==> config.mk <==
export PLATFORM = asap7
export DESIGN_NAME = user_obi_sbr_mem_flat
export DESIGN_NICKNAME = d
export VERILOG_FILES = /design/src/rtl/user_obi_sbr_mem_pkg.sv /design/src/rtl/user_obi_sbr_mem_if.sv /design/src/rtl/user_obi_rsp_queue.sv /design/src/rtl/user_obi_sbr_mem.sv /design/src/flat_wrapper.sv
export SDC_FILE = /design/constraint.sdc
export NUM_CORES = 2
export LEC_CHECK = 0
export ABC_AREA = 0
export BUFFER_PORTS_ARGS = -buffer_cell BUFx2_ASAP7_75t_R
export CORE_ASPECT_RATIO = 1.2
export CORE_MARGIN = 1.5
export CORE_UTILIZATION = 65
export CORNER = BC
export DETAILED_ROUTE_END_ITERATION = 10
export GPL_TIMING_DRIVEN = 0
export PLACE_DENSITY = 0.84
export RECOVER_POWER = 25
export SYNTH_ARGS = -nofsm -noshare
export SYNTH_HDL_FRONTEND = slang
export SYNTH_SLANG_ARGS = --single-unit
export TNS_END_PERCENT = 1
==> constraint.sdc <==
# times in ps, capacitances in fF
create_clock -name clk_i -period 440 [get_ports clk_i]
set_input_delay 22 -clock clk_i [delete_from_list [all_inputs] [get_ports clk_i]]
set_output_delay 22 -clock clk_i [all_outputs]
set_load 10 [all_outputs]
==> src/rtl/user_obi_sbr_mem_pkg.sv <==
// Shared widths and helpers for the OBI subordinate memory and its bus interface.
package user_obi_sbr_mem_pkg;

  // OBI bus widths used by the memory and its interface.
  localparam int OBI_ADDR_W = 32;
  localparam int OBI_DATA_W = 32;
  localparam int OBI_ID_W   = 4;
  localparam int OBI_BE_W   = OBI_DATA_W / 8;

  // Merge a write word into an existing word, one byte lane per byte enable.
  function automatic logic [OBI_DATA_W-1:0] apply_be(
    input logic [OBI_DATA_W-1:0] old_word,
    input logic [OBI_DATA_W-1:0] wdata,
    input logic [OBI_BE_W-1:0]   be
  );
    logic [OBI_DATA_W-1:0] merged;
    merged = old_word;
    for (int k = 0; k < OBI_BE_W; k++) begin
      if (be[k]) begin
        merged[8*k +: 8] = wdata[8*k +: 8];
      end
    end
    return merged;
  endfunction

endpackage

==> src/rtl/user_obi_sbr_mem_if.sv <==
// OBI A-channel / R-channel bundle between a manager and the subordinate memory.
// There is no rready: the manager must accept a response in the cycle rvalid is high.
interface user_obi_sbr_mem_if
  import user_obi_sbr_mem_pkg::*;
#(
  parameter int AddrW = OBI_ADDR_W,
  parameter int DataW = OBI_DATA_W,
  parameter int IdW   = OBI_ID_W
) ();

  // A channel
  logic               req;
  logic               gnt;
  logic [AddrW-1:0]   addr;
  logic               we;
  logic [DataW/8-1:0] be;
  logic [DataW-1:0]   wdata;
  logic [IdW-1:0]     aid;

  // R channel
  logic               rvalid;
  logic [DataW-1:0]   rdata;
  logic [IdW-1:0]     rid;
  logic               err;
  logic               r_optional;

  modport master (
    output req, addr, we, be, wdata, aid,
    input  gnt, rvalid, rdata, rid, err, r_optional
  );

  modport slave (
    input  req, addr, we, be, wdata, aid,
    output gnt, rvalid, rdata, rid, err, r_optional
  );

endinterface

==> src/rtl/user_obi_rsp_queue.sv <==
// In-order response ring buffer. Each slot carries an age that starts at 1 in
// the cycle after the push and saturates at Latency; the head is "due" once
// its age reaches Latency. Payload storage is not reset, only the bookkeeping.
module user_obi_rsp_queue #(
  parameter int Depth   = 2,
  parameter int Latency = 1,
  parameter int EntryW  = 8
) (
  input  logic              clk_i,
  input  logic              rst_ni,
  input  logic              push,
  input  logic [EntryW-1:0] push_data,
  input  logic              pop,
  output logic [EntryW-1:0] head_data,
  output logic              due,
  output logic              full
);

  localparam int PtrW = (Depth > 1) ? $clog2(Depth) : 1;
  localparam int CntW = $clog2(Depth + 1);
  localparam int AgeW = $clog2(Latency + 1);

  localparam logic [PtrW-1:0] LastPtr = PtrW'(Depth - 1);
  localparam logic [CntW-1:0] FullCnt = CntW'(Depth);
  localparam logic [AgeW-1:0] DueAge  = AgeW'(Latency);

  logic [EntryW-1:0] data_q [Depth];
  logic [AgeW-1:0]   age_q  [Depth];
  logic [PtrW-1:0]   rd_ptr_q;
  logic [PtrW-1:0]   wr_ptr_q;
  logic [CntW-1:0]   count_q;
  logic              push_ok;
  logic              pop_ok;

  // Pointers wrap explicitly so non-power-of-two depths work.
  function automatic logic [PtrW-1:0] ptr_inc(input logic [PtrW-1:0] p);
    return (p == LastPtr) ? '0 : p + 1'b1;
  endfunction

  assign full      = (count_q == FullCnt);
  assign due       = (count_q != '0) && (age_q[rd_ptr_q] == DueAge);
  assign push_ok   = push && !full;
  assign pop_ok    = pop && due;
  assign head_data = data_q[rd_ptr_q];

  // Ring pointers and occupancy; simultaneous push and pop leave the count alone.
  always_ff @(posedge clk_i or negedge rst_ni) begin
    if (!rst_ni) begin
      rd_ptr_q <= '0;
      wr_ptr_q <= '0;
      count_q  <= '0;
    end else begin
      if (push_ok) begin
        wr_ptr_q <= ptr_inc(wr_ptr_q);
      end
      if (pop_ok) begin
        rd_ptr_q <= ptr_inc(rd_ptr_q);
      end
      case ({push_ok, pop_ok})
        2'b10:   count_q <= count_q + 1'b1;
        2'b01:   count_q <= count_q - 1'b1;
        default: count_q <= count_q;
      endcase
    end
  end

  // Per-slot age: a fresh push restarts at 1, otherwise count up to Latency and hold.
  always_ff @(posedge clk_i or negedge rst_ni) begin
    if (!rst_ni) begin
      for (int i = 0; i < Depth; i++) begin
        age_q[i] <= '0;
      end
    end else begin
      for (int i = 0; i < Depth; i++) begin
        if (push_ok && (wr_ptr_q == PtrW'(i))) begin
          age_q[i] <= AgeW'(1);
        end else if (age_q[i] != DueAge) begin
          age_q[i] <= age_q[i] + 1'b1;
        end
      end
    end
  end

  // Response payload written at the tail slot.
  always_ff @(posedge clk_i) begin
    if (push_ok) begin
      data_q[wr_ptr_q] <= push_data;
    end
  end

endmodule

==> src/rtl/user_obi_sbr_mem.sv <==
// OBI subordinate backed by a flop-array word memory. Requests are granted
// while fewer than MaxOutstanding responses are pending; every handshake
// produces exactly one in-order response RspLatency cycles later. Addresses
// outside [BaseAddr, BaseAddr + 4*NumWords) return err=1 and touch nothing.
module user_obi_sbr_mem
  import user_obi_sbr_mem_pkg::*;
#(
  parameter logic [OBI_ADDR_W-1:0] BaseAddr       = '0,
  parameter int                    NumWords       = 64,
  parameter int                    RspLatency     = 1,
  parameter int                    MaxOutstanding = 2
) (
  input logic               clk_i,
  input logic               rst_ni,
  user_obi_sbr_mem_if.slave obi
);

  localparam int IdxW = $clog2(NumWords);
  localparam logic [OBI_ADDR_W:0] MemBytes = (OBI_ADDR_W + 1)'(NumWords) << 2;

  if (RspLatency < 1) begin : g_chk_latency
    $error("user_obi_sbr_mem: RspLatency must be at least 1");
  end
  if (MaxOutstanding < 1) begin : g_chk_outstanding
    $error("user_obi_sbr_mem: MaxOutstanding must be at least 1");
  end
  if ((NumWords < 2) || ((NumWords & (NumWords - 1)) != 0)) begin : g_chk_words
    $error("user_obi_sbr_mem: NumWords must be a power of two, at least 2");
  end

  typedef struct packed {
    logic [OBI_DATA_W-1:0] rdata;
    logic [OBI_ID_W-1:0]   rid;
    logic                  err;
  } rsp_entry_t;

  logic                  ready_q;
  logic                  hs;
  logic [OBI_ADDR_W-1:0] off;
  logic                  in_range;
  logic [IdxW-1:0]       idx;
  logic [OBI_DATA_W-1:0] mem_q [NumWords];
  rsp_entry_t            push_entry;
  rsp_entry_t            head_entry;
  logic                  q_full;
  logic                  q_due;

  // Grant is held low until the first clock after reset release.
  always_ff @(posedge clk_i or negedge rst_ni) begin
    if (!rst_ni) begin
      ready_q <= 1'b0;
    end else begin
      ready_q <= 1'b1;
    end
  end

  // Grant depends only on registered state, never on req.
  assign obi.gnt = ready_q && !q_full;
  assign hs      = obi.req && obi.gnt;

  // Address decode: addresses below BaseAddr wrap to a large offset and miss.
  assign off      = obi.addr - BaseAddr;
  assign in_range = ({1'b0, off} < MemBytes);
  assign idx      = off[2 +: IdxW];

  // Word memory: byte-enabled writes for in-range write handshakes only.
  always_ff @(posedge clk_i or negedge rst_ni) begin
    if (!rst_ni) begin
      for (int i = 0; i < NumWords; i++) begin
        mem_q[i] <= '0;
      end
    end else if (hs && obi.we && in_range) begin
      mem_q[idx] <= apply_be(mem_q[idx], obi.wdata, obi.be);
    end
  end

  // Response captured at handshake; read data reflects memory before this cycle's write.
  always_comb begin
    push_entry.rdata = '0;
    push_entry.rid   = obi.aid;
    push_entry.err   = !in_range;
    if (in_range && !obi.we) begin
      push_entry.rdata = mem_q[idx];
    end
  end

  user_obi_rsp_queue #(
    .Depth   (MaxOutstanding),
    .Latency (RspLatency),
    .EntryW  ($bits(rsp_entry_t))
  ) u_rsp_queue (
    .clk_i     (clk_i),
    .rst_ni    (rst_ni),
    .push      (hs),
    .push_data (push_entry),
    .pop       (q_due),
    .head_data (head_entry),
    .due       (q_due),
    .full      (q_full)
  );

  // No rready: a due head is presented and consumed in the same cycle.
  assign obi.rvalid     = q_due;
  assign obi.rdata      = q_due ? head_entry.rdata : '0;
  assign obi.rid        = q_due ? head_entry.rid : '0;
  assign obi.err        = q_due ? head_entry.err : 1'b0;
  assign obi.r_optional = 1'b0;

endmodule

==> src/flat_wrapper.sv <==
// flat-port wrapper written by rule: the top's interface ports become plain ports
module user_obi_sbr_mem_flat import user_obi_sbr_mem_pkg::*;
#(
  parameter logic [OBI_ADDR_W-1:0] BaseAddr       = '0,
  parameter int                    NumWords       = 64,
  parameter int                    RspLatency     = 1,
  parameter int                    MaxOutstanding = 2
)
  (clk_i, rst_ni, obi_req, obi_addr, obi_we, obi_be, obi_wdata, obi_aid, obi_gnt, obi_rvalid, obi_rdata, obi_rid, obi_err, obi_r_optional);
  user_obi_sbr_mem_if obi_i ();
  input logic clk_i;
  input logic rst_ni;
  input wire logic [$bits(obi_i.req)-1:0] obi_req;
  input wire logic [$bits(obi_i.addr)-1:0] obi_addr;
  input wire logic [$bits(obi_i.we)-1:0] obi_we;
  input wire logic [$bits(obi_i.be)-1:0] obi_be;
  input wire logic [$bits(obi_i.wdata)-1:0] obi_wdata;
  input wire logic [$bits(obi_i.aid)-1:0] obi_aid;
  output wire logic [$bits(obi_i.gnt)-1:0] obi_gnt;
  output wire logic [$bits(obi_i.rvalid)-1:0] obi_rvalid;
  output wire logic [$bits(obi_i.rdata)-1:0] obi_rdata;
  output wire logic [$bits(obi_i.rid)-1:0] obi_rid;
  output wire logic [$bits(obi_i.err)-1:0] obi_err;
  output wire logic [$bits(obi_i.r_optional)-1:0] obi_r_optional;
  assign obi_i.req = obi_req;
  assign obi_i.addr = obi_addr;
  assign obi_i.we = obi_we;
  assign obi_i.be = obi_be;
  assign obi_i.wdata = obi_wdata;
  assign obi_i.aid = obi_aid;
  assign obi_gnt = obi_i.gnt;
  assign obi_rvalid = obi_i.rvalid;
  assign obi_rdata = obi_i.rdata;
  assign obi_rid = obi_i.rid;
  assign obi_err = obi_i.err;
  assign obi_r_optional = obi_i.r_optional;
  user_obi_sbr_mem #(.BaseAddr(BaseAddr), .NumWords(NumWords), .RspLatency(RspLatency), .MaxOutstanding(MaxOutstanding)) u_core (.clk_i(clk_i), .rst_ni(rst_ni), .obi(obi_i));
endmodule
Word-level counts from Yosys, hierarchy flattened
Memory sizes are Yosys's and may differ from the RTL's.
Index checks and enable logic that the tools add are counted.
{ "word_totals": {"reg_bits": 2055, "ram_bits": 74, "out_inout_bits": 40, "word_cells": 132, "mem_count": 1} }
{ "mem_list": {"columns": ["name", "words", "width", "rd", "rd_clocked_by_memory_dff", "write_ports", "line_no", "text"], "rows": [
  ["u_core.u_rsp_queue.data_q", 2, 37, 1, 0, 1, "user_obi_rsp_queue.sv:27", "logic [EntryW-1:0] data_q [Depth];"]
]} }
{ "classes": {"n_addsub": 6, "magnitude_cmp": 4, "n_eq_ne": 3, "muxes": 30, "n_bitwise": 3, "reduce_logical": 15} }
{ "op_table": {"columns": ["op", "count"], "rows": [
  ["bitwise mux 2048 bit", 1],
  ["binary-select mux 32 bit (select 6 bit)", 1],
  ["demux 32 bit (select 6 bit)", 1],
  ["2-to-1 mux 32 bit", 5],
  ["2-to-1 mux 8 bit", 8],
  ["< comparator 32 x 9 -> 1 bit, second input constant", 1],
  ["2-to-1 mux 1 bit", 12],
  ["logical AND 1 bit", 10],
  [">= comparator 7 bit, second input constant", 1],
  ["< comparator 7 x 1 -> 1 bit, second input constant", 1],
  ["NOT 6 -> 7 bit", 1],
  ["adder 1 bit, second input constant", 4],
  ["equality test 2 bit, second input constant", 2],
  ["2-to-1 mux 4 bit", 1],
  ["one-hot mux 2 bit (2 select lines)", 1],
  ["nonzero test 2 bit", 2],
  ["logical NOT 1 bit", 3],
  ["adder 2 x 1 -> 2 bit, second input constant", 1],
  ["equality test 2 x 1 -> 1 bit, second input constant", 1],
  [">= comparator 2 bit, second input constant", 1],
  ["NOT 1 -> 2 bit", 1],
  ["subtractor 2 x 1 -> 2 bit, second input constant", 1],
  ["NOT 1 bit", 1]
]} }

Longest topological paths before layout
{ "depth": {"word_depth": 8, "ltp_mapped": 13, "depth_no_buf": 7} }

Modules after synthesis
From an unflattened synthesis, not the netlist that was laid out.
{ "unflattened": {"cells_unflattened": 10604, "area_unflattened_um2": 1608.261} }
{ "modules_own_cells": {"columns": ["mod", "n_inst", "cells_per_inst", "area_each_um2", "seq_area_each_um2"], "rows": [
  ["user_obi_sbr_mem", 1, 10216, 1558.033, 776.735],
  ["user_obi_rsp_queue", 1, 388, 50.228, 23.474]
]} }

Least setup slack after synthesis
OpenSTA, ideal clock, no wires.
{ "synth_path": {"path_type": "reg-to-reg", "start": "register u_core.u_rsp_queue.count_q[0]", "end": "register u_core.mem_q[1083] (netlist name)", "setup_ps": 5.2, "arrival_ps": 281.6, "slack_ps": 153.2, "path_stages_with_launch": 11, "n_path_buf": 3, "cell_sequence": "DFFASRHQNx1 -> INVx1 -> OA211x2 -> BUFx3 -> AND5x1 -> AND3x1 -> AND2x2 -> BUFx3 -> BUFx2 -> NOR2x1 -> AO21x2"} }
{ "synth_via": {"elab_chain_cells": 6} }
{ "synth_rtl": {"columns": ["item", "line_no", "text"], "rows": [
  ["start, declared", "user_obi_rsp_queue.sv:31", "logic [CntW-1:0] count_q;"],
  ["start signal, assigned", "user_obi_rsp_queue.sv:60", "2'b10: count_q <= count_q + 1'b1;"],
  ["start signal, assigned", "user_obi_rsp_queue.sv:61", "2'b01: count_q <= count_q - 1'b1;"],
  ["start signal, assigned", "user_obi_rsp_queue.sv:62", "default: count_q <= count_q;"],
  ["equality test 2 bit", "user_obi_rsp_queue.sv:40", "assign full = (count_q == FullCnt);"],
  ["logical NOT 1 bit", "user_obi_sbr_mem.sv:58", "assign obi.gnt = ready_q && !q_full;"],
  ["logical AND 1 bit", "user_obi_sbr_mem.sv:58", null],
  ["logical AND 1 bit", "user_obi_sbr_mem.sv:59", "assign hs = obi.req && obi.gnt;"],
  ["logical AND 1 bit (2 in a row)", "user_obi_sbr_mem.sv:72", "end else if (hs && obi.we && in_range) begin"],
  ["end signal, assigned by index", "user_obi_sbr_mem.sv:73", "mem_q[idx] <= apply_be(mem_q[idx], obi.wdata, obi.be);"],
  ["end, declared", "user_obi_sbr_mem.sv:42", "logic [OBI_DATA_W-1:0] mem_q [NumWords];"]
]} }
No other way between the ends.
A chain may end at the register's enable or synchronous reset.

==> reports/metrics.yaml <==
status: "finished, violations left"
failed_checks: "max-capacitance violations, max-slew violations, negative setup slack"
drt_iter0_markers: 7186
m2_usage_pct: 50.7
fin_ws_ps: -92.2
worstPathMaxFanout: 120
netlist_instances: 10675
yosysSeqAreaShare_pct: 49.0
wl_per_cell_um: 5.63
coreArea_um2: 2490
start_util_pct: 65.5
async_flop_share_pct: 96.5
period_share_pct: 121
routed_wirelength_mm: 77.0
drv_slew: 627
die_h_um: 57.9
max_freq_ghz: 1.88
die_area_um2: 2820
yosysMostFrequentCell: "NOR2x1"
power_density_nw_per_um2: 8620
worstPathRequired_ps: 555
leakagePower_nw: 1020
multiInputGateArea_um2: 732
die_x_um: 48.8
grt_setup_unrepaired: "yes"
yosysUniqueCellTypes: 50
crit_path_max_incr_delay_ps: 50
cp_top_family: "buffers and inverters"
grt-ovfl-total: 0
cts_resized: 0
cts_sinks: 2127
synthTopCellsByArea: "DFFASRHQNx1 (48%), NOR2x1 (11%), AO21x1 (11%)"
syn_area_um2: 1630
nFillCells: 11821
critPathKind: "in -> async"
ys_ff_latch: 2127
finalHoldViolations: 0
grt_max_degree: 129
rr_startpoint: "u_core.u_rsp_queue.count_q[0]"
worst_path_most_repeated_cell: "BUFx2"
critPathSlowestCell: "BUFx16f"
cp_cell_sequence: "BUFx2 > BUFx2 > BUFx2 > BUFx2 > BUFx2 > BUFx2 > BUFx24 > BUFx16f > BUFx24 > BUFx16f > BUFx16f"
worstMarginPinSlew_ps: 519
yosysTopAreaCellShare_pct: 47.6
cap_violations: 3
end_kind: "asynchronous set/reset pin"
clkTransAtPathRegs_ps: 15
io_pins: 116
io_buffers: 103
fin_nets: 13185
row_count: 202
drive_gt1_share_pct: 21.7
yosys.area.top_type: "DFFASRHQNx1"
crit_arrival_ps: 648
slew-limit-headroom_pct: -62.2
clk_latency_ps: 104
clockBufferDepth: 3
cts-htree-levels: 3
hp-class: "in -> async"
area_growth_pct: 11.4
crit_path_start: "rst_ni"
syn_avg_cell_area_um2: 0.153
grt_pass1_wl_mm: 97.4
ant_nets: 0
grt_pass1_vias: 115527
start_kind: "input pin"
final_util_pct: 72.9
grt_usage_pct: 31.2
drt_pass1_iterations: 8
vias_per_cell: 10.6
synthFlopType: "DFFASRHQNx1"
seq_area_um2: 800
grt_busiest_layer: "M3"
finClkSkew_ps: 19.3
num_vias: 144774
fin_crit_ps: 532
grtUsagem3_pct: 54.3
finalSetupViolCount: 541
use_m4_pct: 26.2
ir_drop_uv: 6590
yosys-top-cells-count: "NOR2x1 (2,120), AO21x1 (2,087), DFFASRHQNx1 (2,053), OR3x1 (1,032), BUFx2 (743)"
stdcell_area_um2: 1820
gp_congestion: 0.801
yosysWarnings: 1
cts_tree: "done"
post-cts-setup-buffers: 0
place_area_um2: 1750
diodes: 0
drc: 0
root_buffer: "BUFx16f"
dp_hpwl_mm: 55.3
crit_buf_inv: 11
cts_buffers: 102
## registers in the layout, summed over array words and instances (netlist names)
| register | count |
|---|---|
| u_core.mem_q | 2048 |
| u_core.u_rsp_queue.data_q | 74 |
| u_core.u_rsp_queue.count_q | 2 |
| u_core.ready_q | 1 |
| u_core.u_rsp_queue.rd_ptr_q | 1 |
| u_core.u_rsp_queue.wr_ptr_q | 1 |
## worst paths after layout
kind	depth (start not counted)	slack (ps)	endpoint
setup reg to reg	10	7	u_core.mem_q[888]
hold reg to reg	1	36	u_core.u_rsp_queue.data_q[1][26]
min in group clk_i	8	14	u_core.u_rsp_queue.data_q[0][2]
hold / removal	7	9	u_core.mem_q[352]
max in group clk_i	10	7	u_core.mem_q[888]
setup / recovery	11	-92	u_core.mem_q[1982]
## area by class of cell
| type | instances | area share [%] |
|---|---|---|
| inverters | 128 | 0.312 |
| tie cells | 2055 | 4.94 |
| clock buffers | 144 | 2.89 |
| clock inverters | 41 | 0.264 |
| well taps | 506 | 0.811 |
| flip-flops and latches | 2127 | 44.0 |
| multi-input cells | 7272 | 40.2 |
| repair buffers | 277 | 1.35 |
| plain buffers | 1146 | 5.27 |
## routing by layer
layer	routed length, µm	part of all wire [%]
M5	10200	13
M3	31200	41
M7	575	0.75
M2	13200	17
M6	1950	2.5
M4	19900	26
## power breakdown
| part | internal, mW | switching (mW) | leakage [nW] |
|---|---|---|---|
| registers | 6.33 | 0.0165 | 280 |
| logic | 0.912 | 2.01 | 684 |
| clock network | 3.65 | 2.77 | 56.8 |
| total | 10.9 | 4.79 | 1020 |
## cells by family after synthesis
family / Yosys count / synth area share [%]
simple gates: 3738 / 20.2
buf+inv: 1274 / 6.22
other cells: 2 / 0.00536
xor+xnor: 2 / 0.0196
compound gates: 3532 / 24.6
flops: 2127 / 49.0
## timing repair
item                                    4_1_cts  5_1_grt
endpoints found under the hold margin      1621       29
hold buffers                                152        3
endpoints found under the setup margin        0      484
## cells in the final DEF, fill, tap and decap left out, drive strengths merged, types with 2 or more instances in the layout
| cell type | n |
|---|---|
| OA211 | 362 |
| OA33 | 2 |
| AND4 | 30 |
| OA222 | 26 |
| AOI22 | 6 |
| AO221 | 27 |
| AO21 | 2199 |
| TIEHI | 2054 |
| OAI21 | 26 |
| OR2 | 31 |
| AND2 | 233 |
| OR3 | 1032 |
| OAI22 | 194 |
| BUF | 1567 |
| OA22 | 59 |
| OA21 | 39 |
| NOR2 | 2121 |
| INV | 164 |
| XNOR2 | 2 |
| CKINVDC | 5 |
| NAND3 | 2 |
| DFFASRHQN | 2053 |
| AO22 | 11 |
| AO31 | 313 |
| OR5 | 25 |
| AO33 | 17 |
| AOI21 | 191 |
| AO222 | 14 |
| OA31 | 39 |
| AOI221 | 5 |
| NAND2 | 155 |
| OR4 | 63 |
| DFFHQN | 74 |
| AND3 | 39 |
| AND5 | 7 |
## worst register-to-register path: cells and delay by family (launching register included)
kind	cells	stage delay, ps
compound gates	2	43
buf+inv	4	113
flops	1	50
simple gates	4	221
## metrics by stage
step                hold slack [ps]  setup TNS (ps)  instances  power [mW]  worst slack, ps
floorplan                      5.10               0      12728        8.32              153
global placement               35.4        -4446730      13337        10.2            -2497
detailed placement             26.7               0      13357        9.17             20.4
CTS                           0.694               0      13694        15.3             42.6
global route                   9.66               0      13696        15.6             4.53
finish                         8.86          -20793      13696        15.7            -92.2
Note: power is estimated with default switching activity, not from simulation.
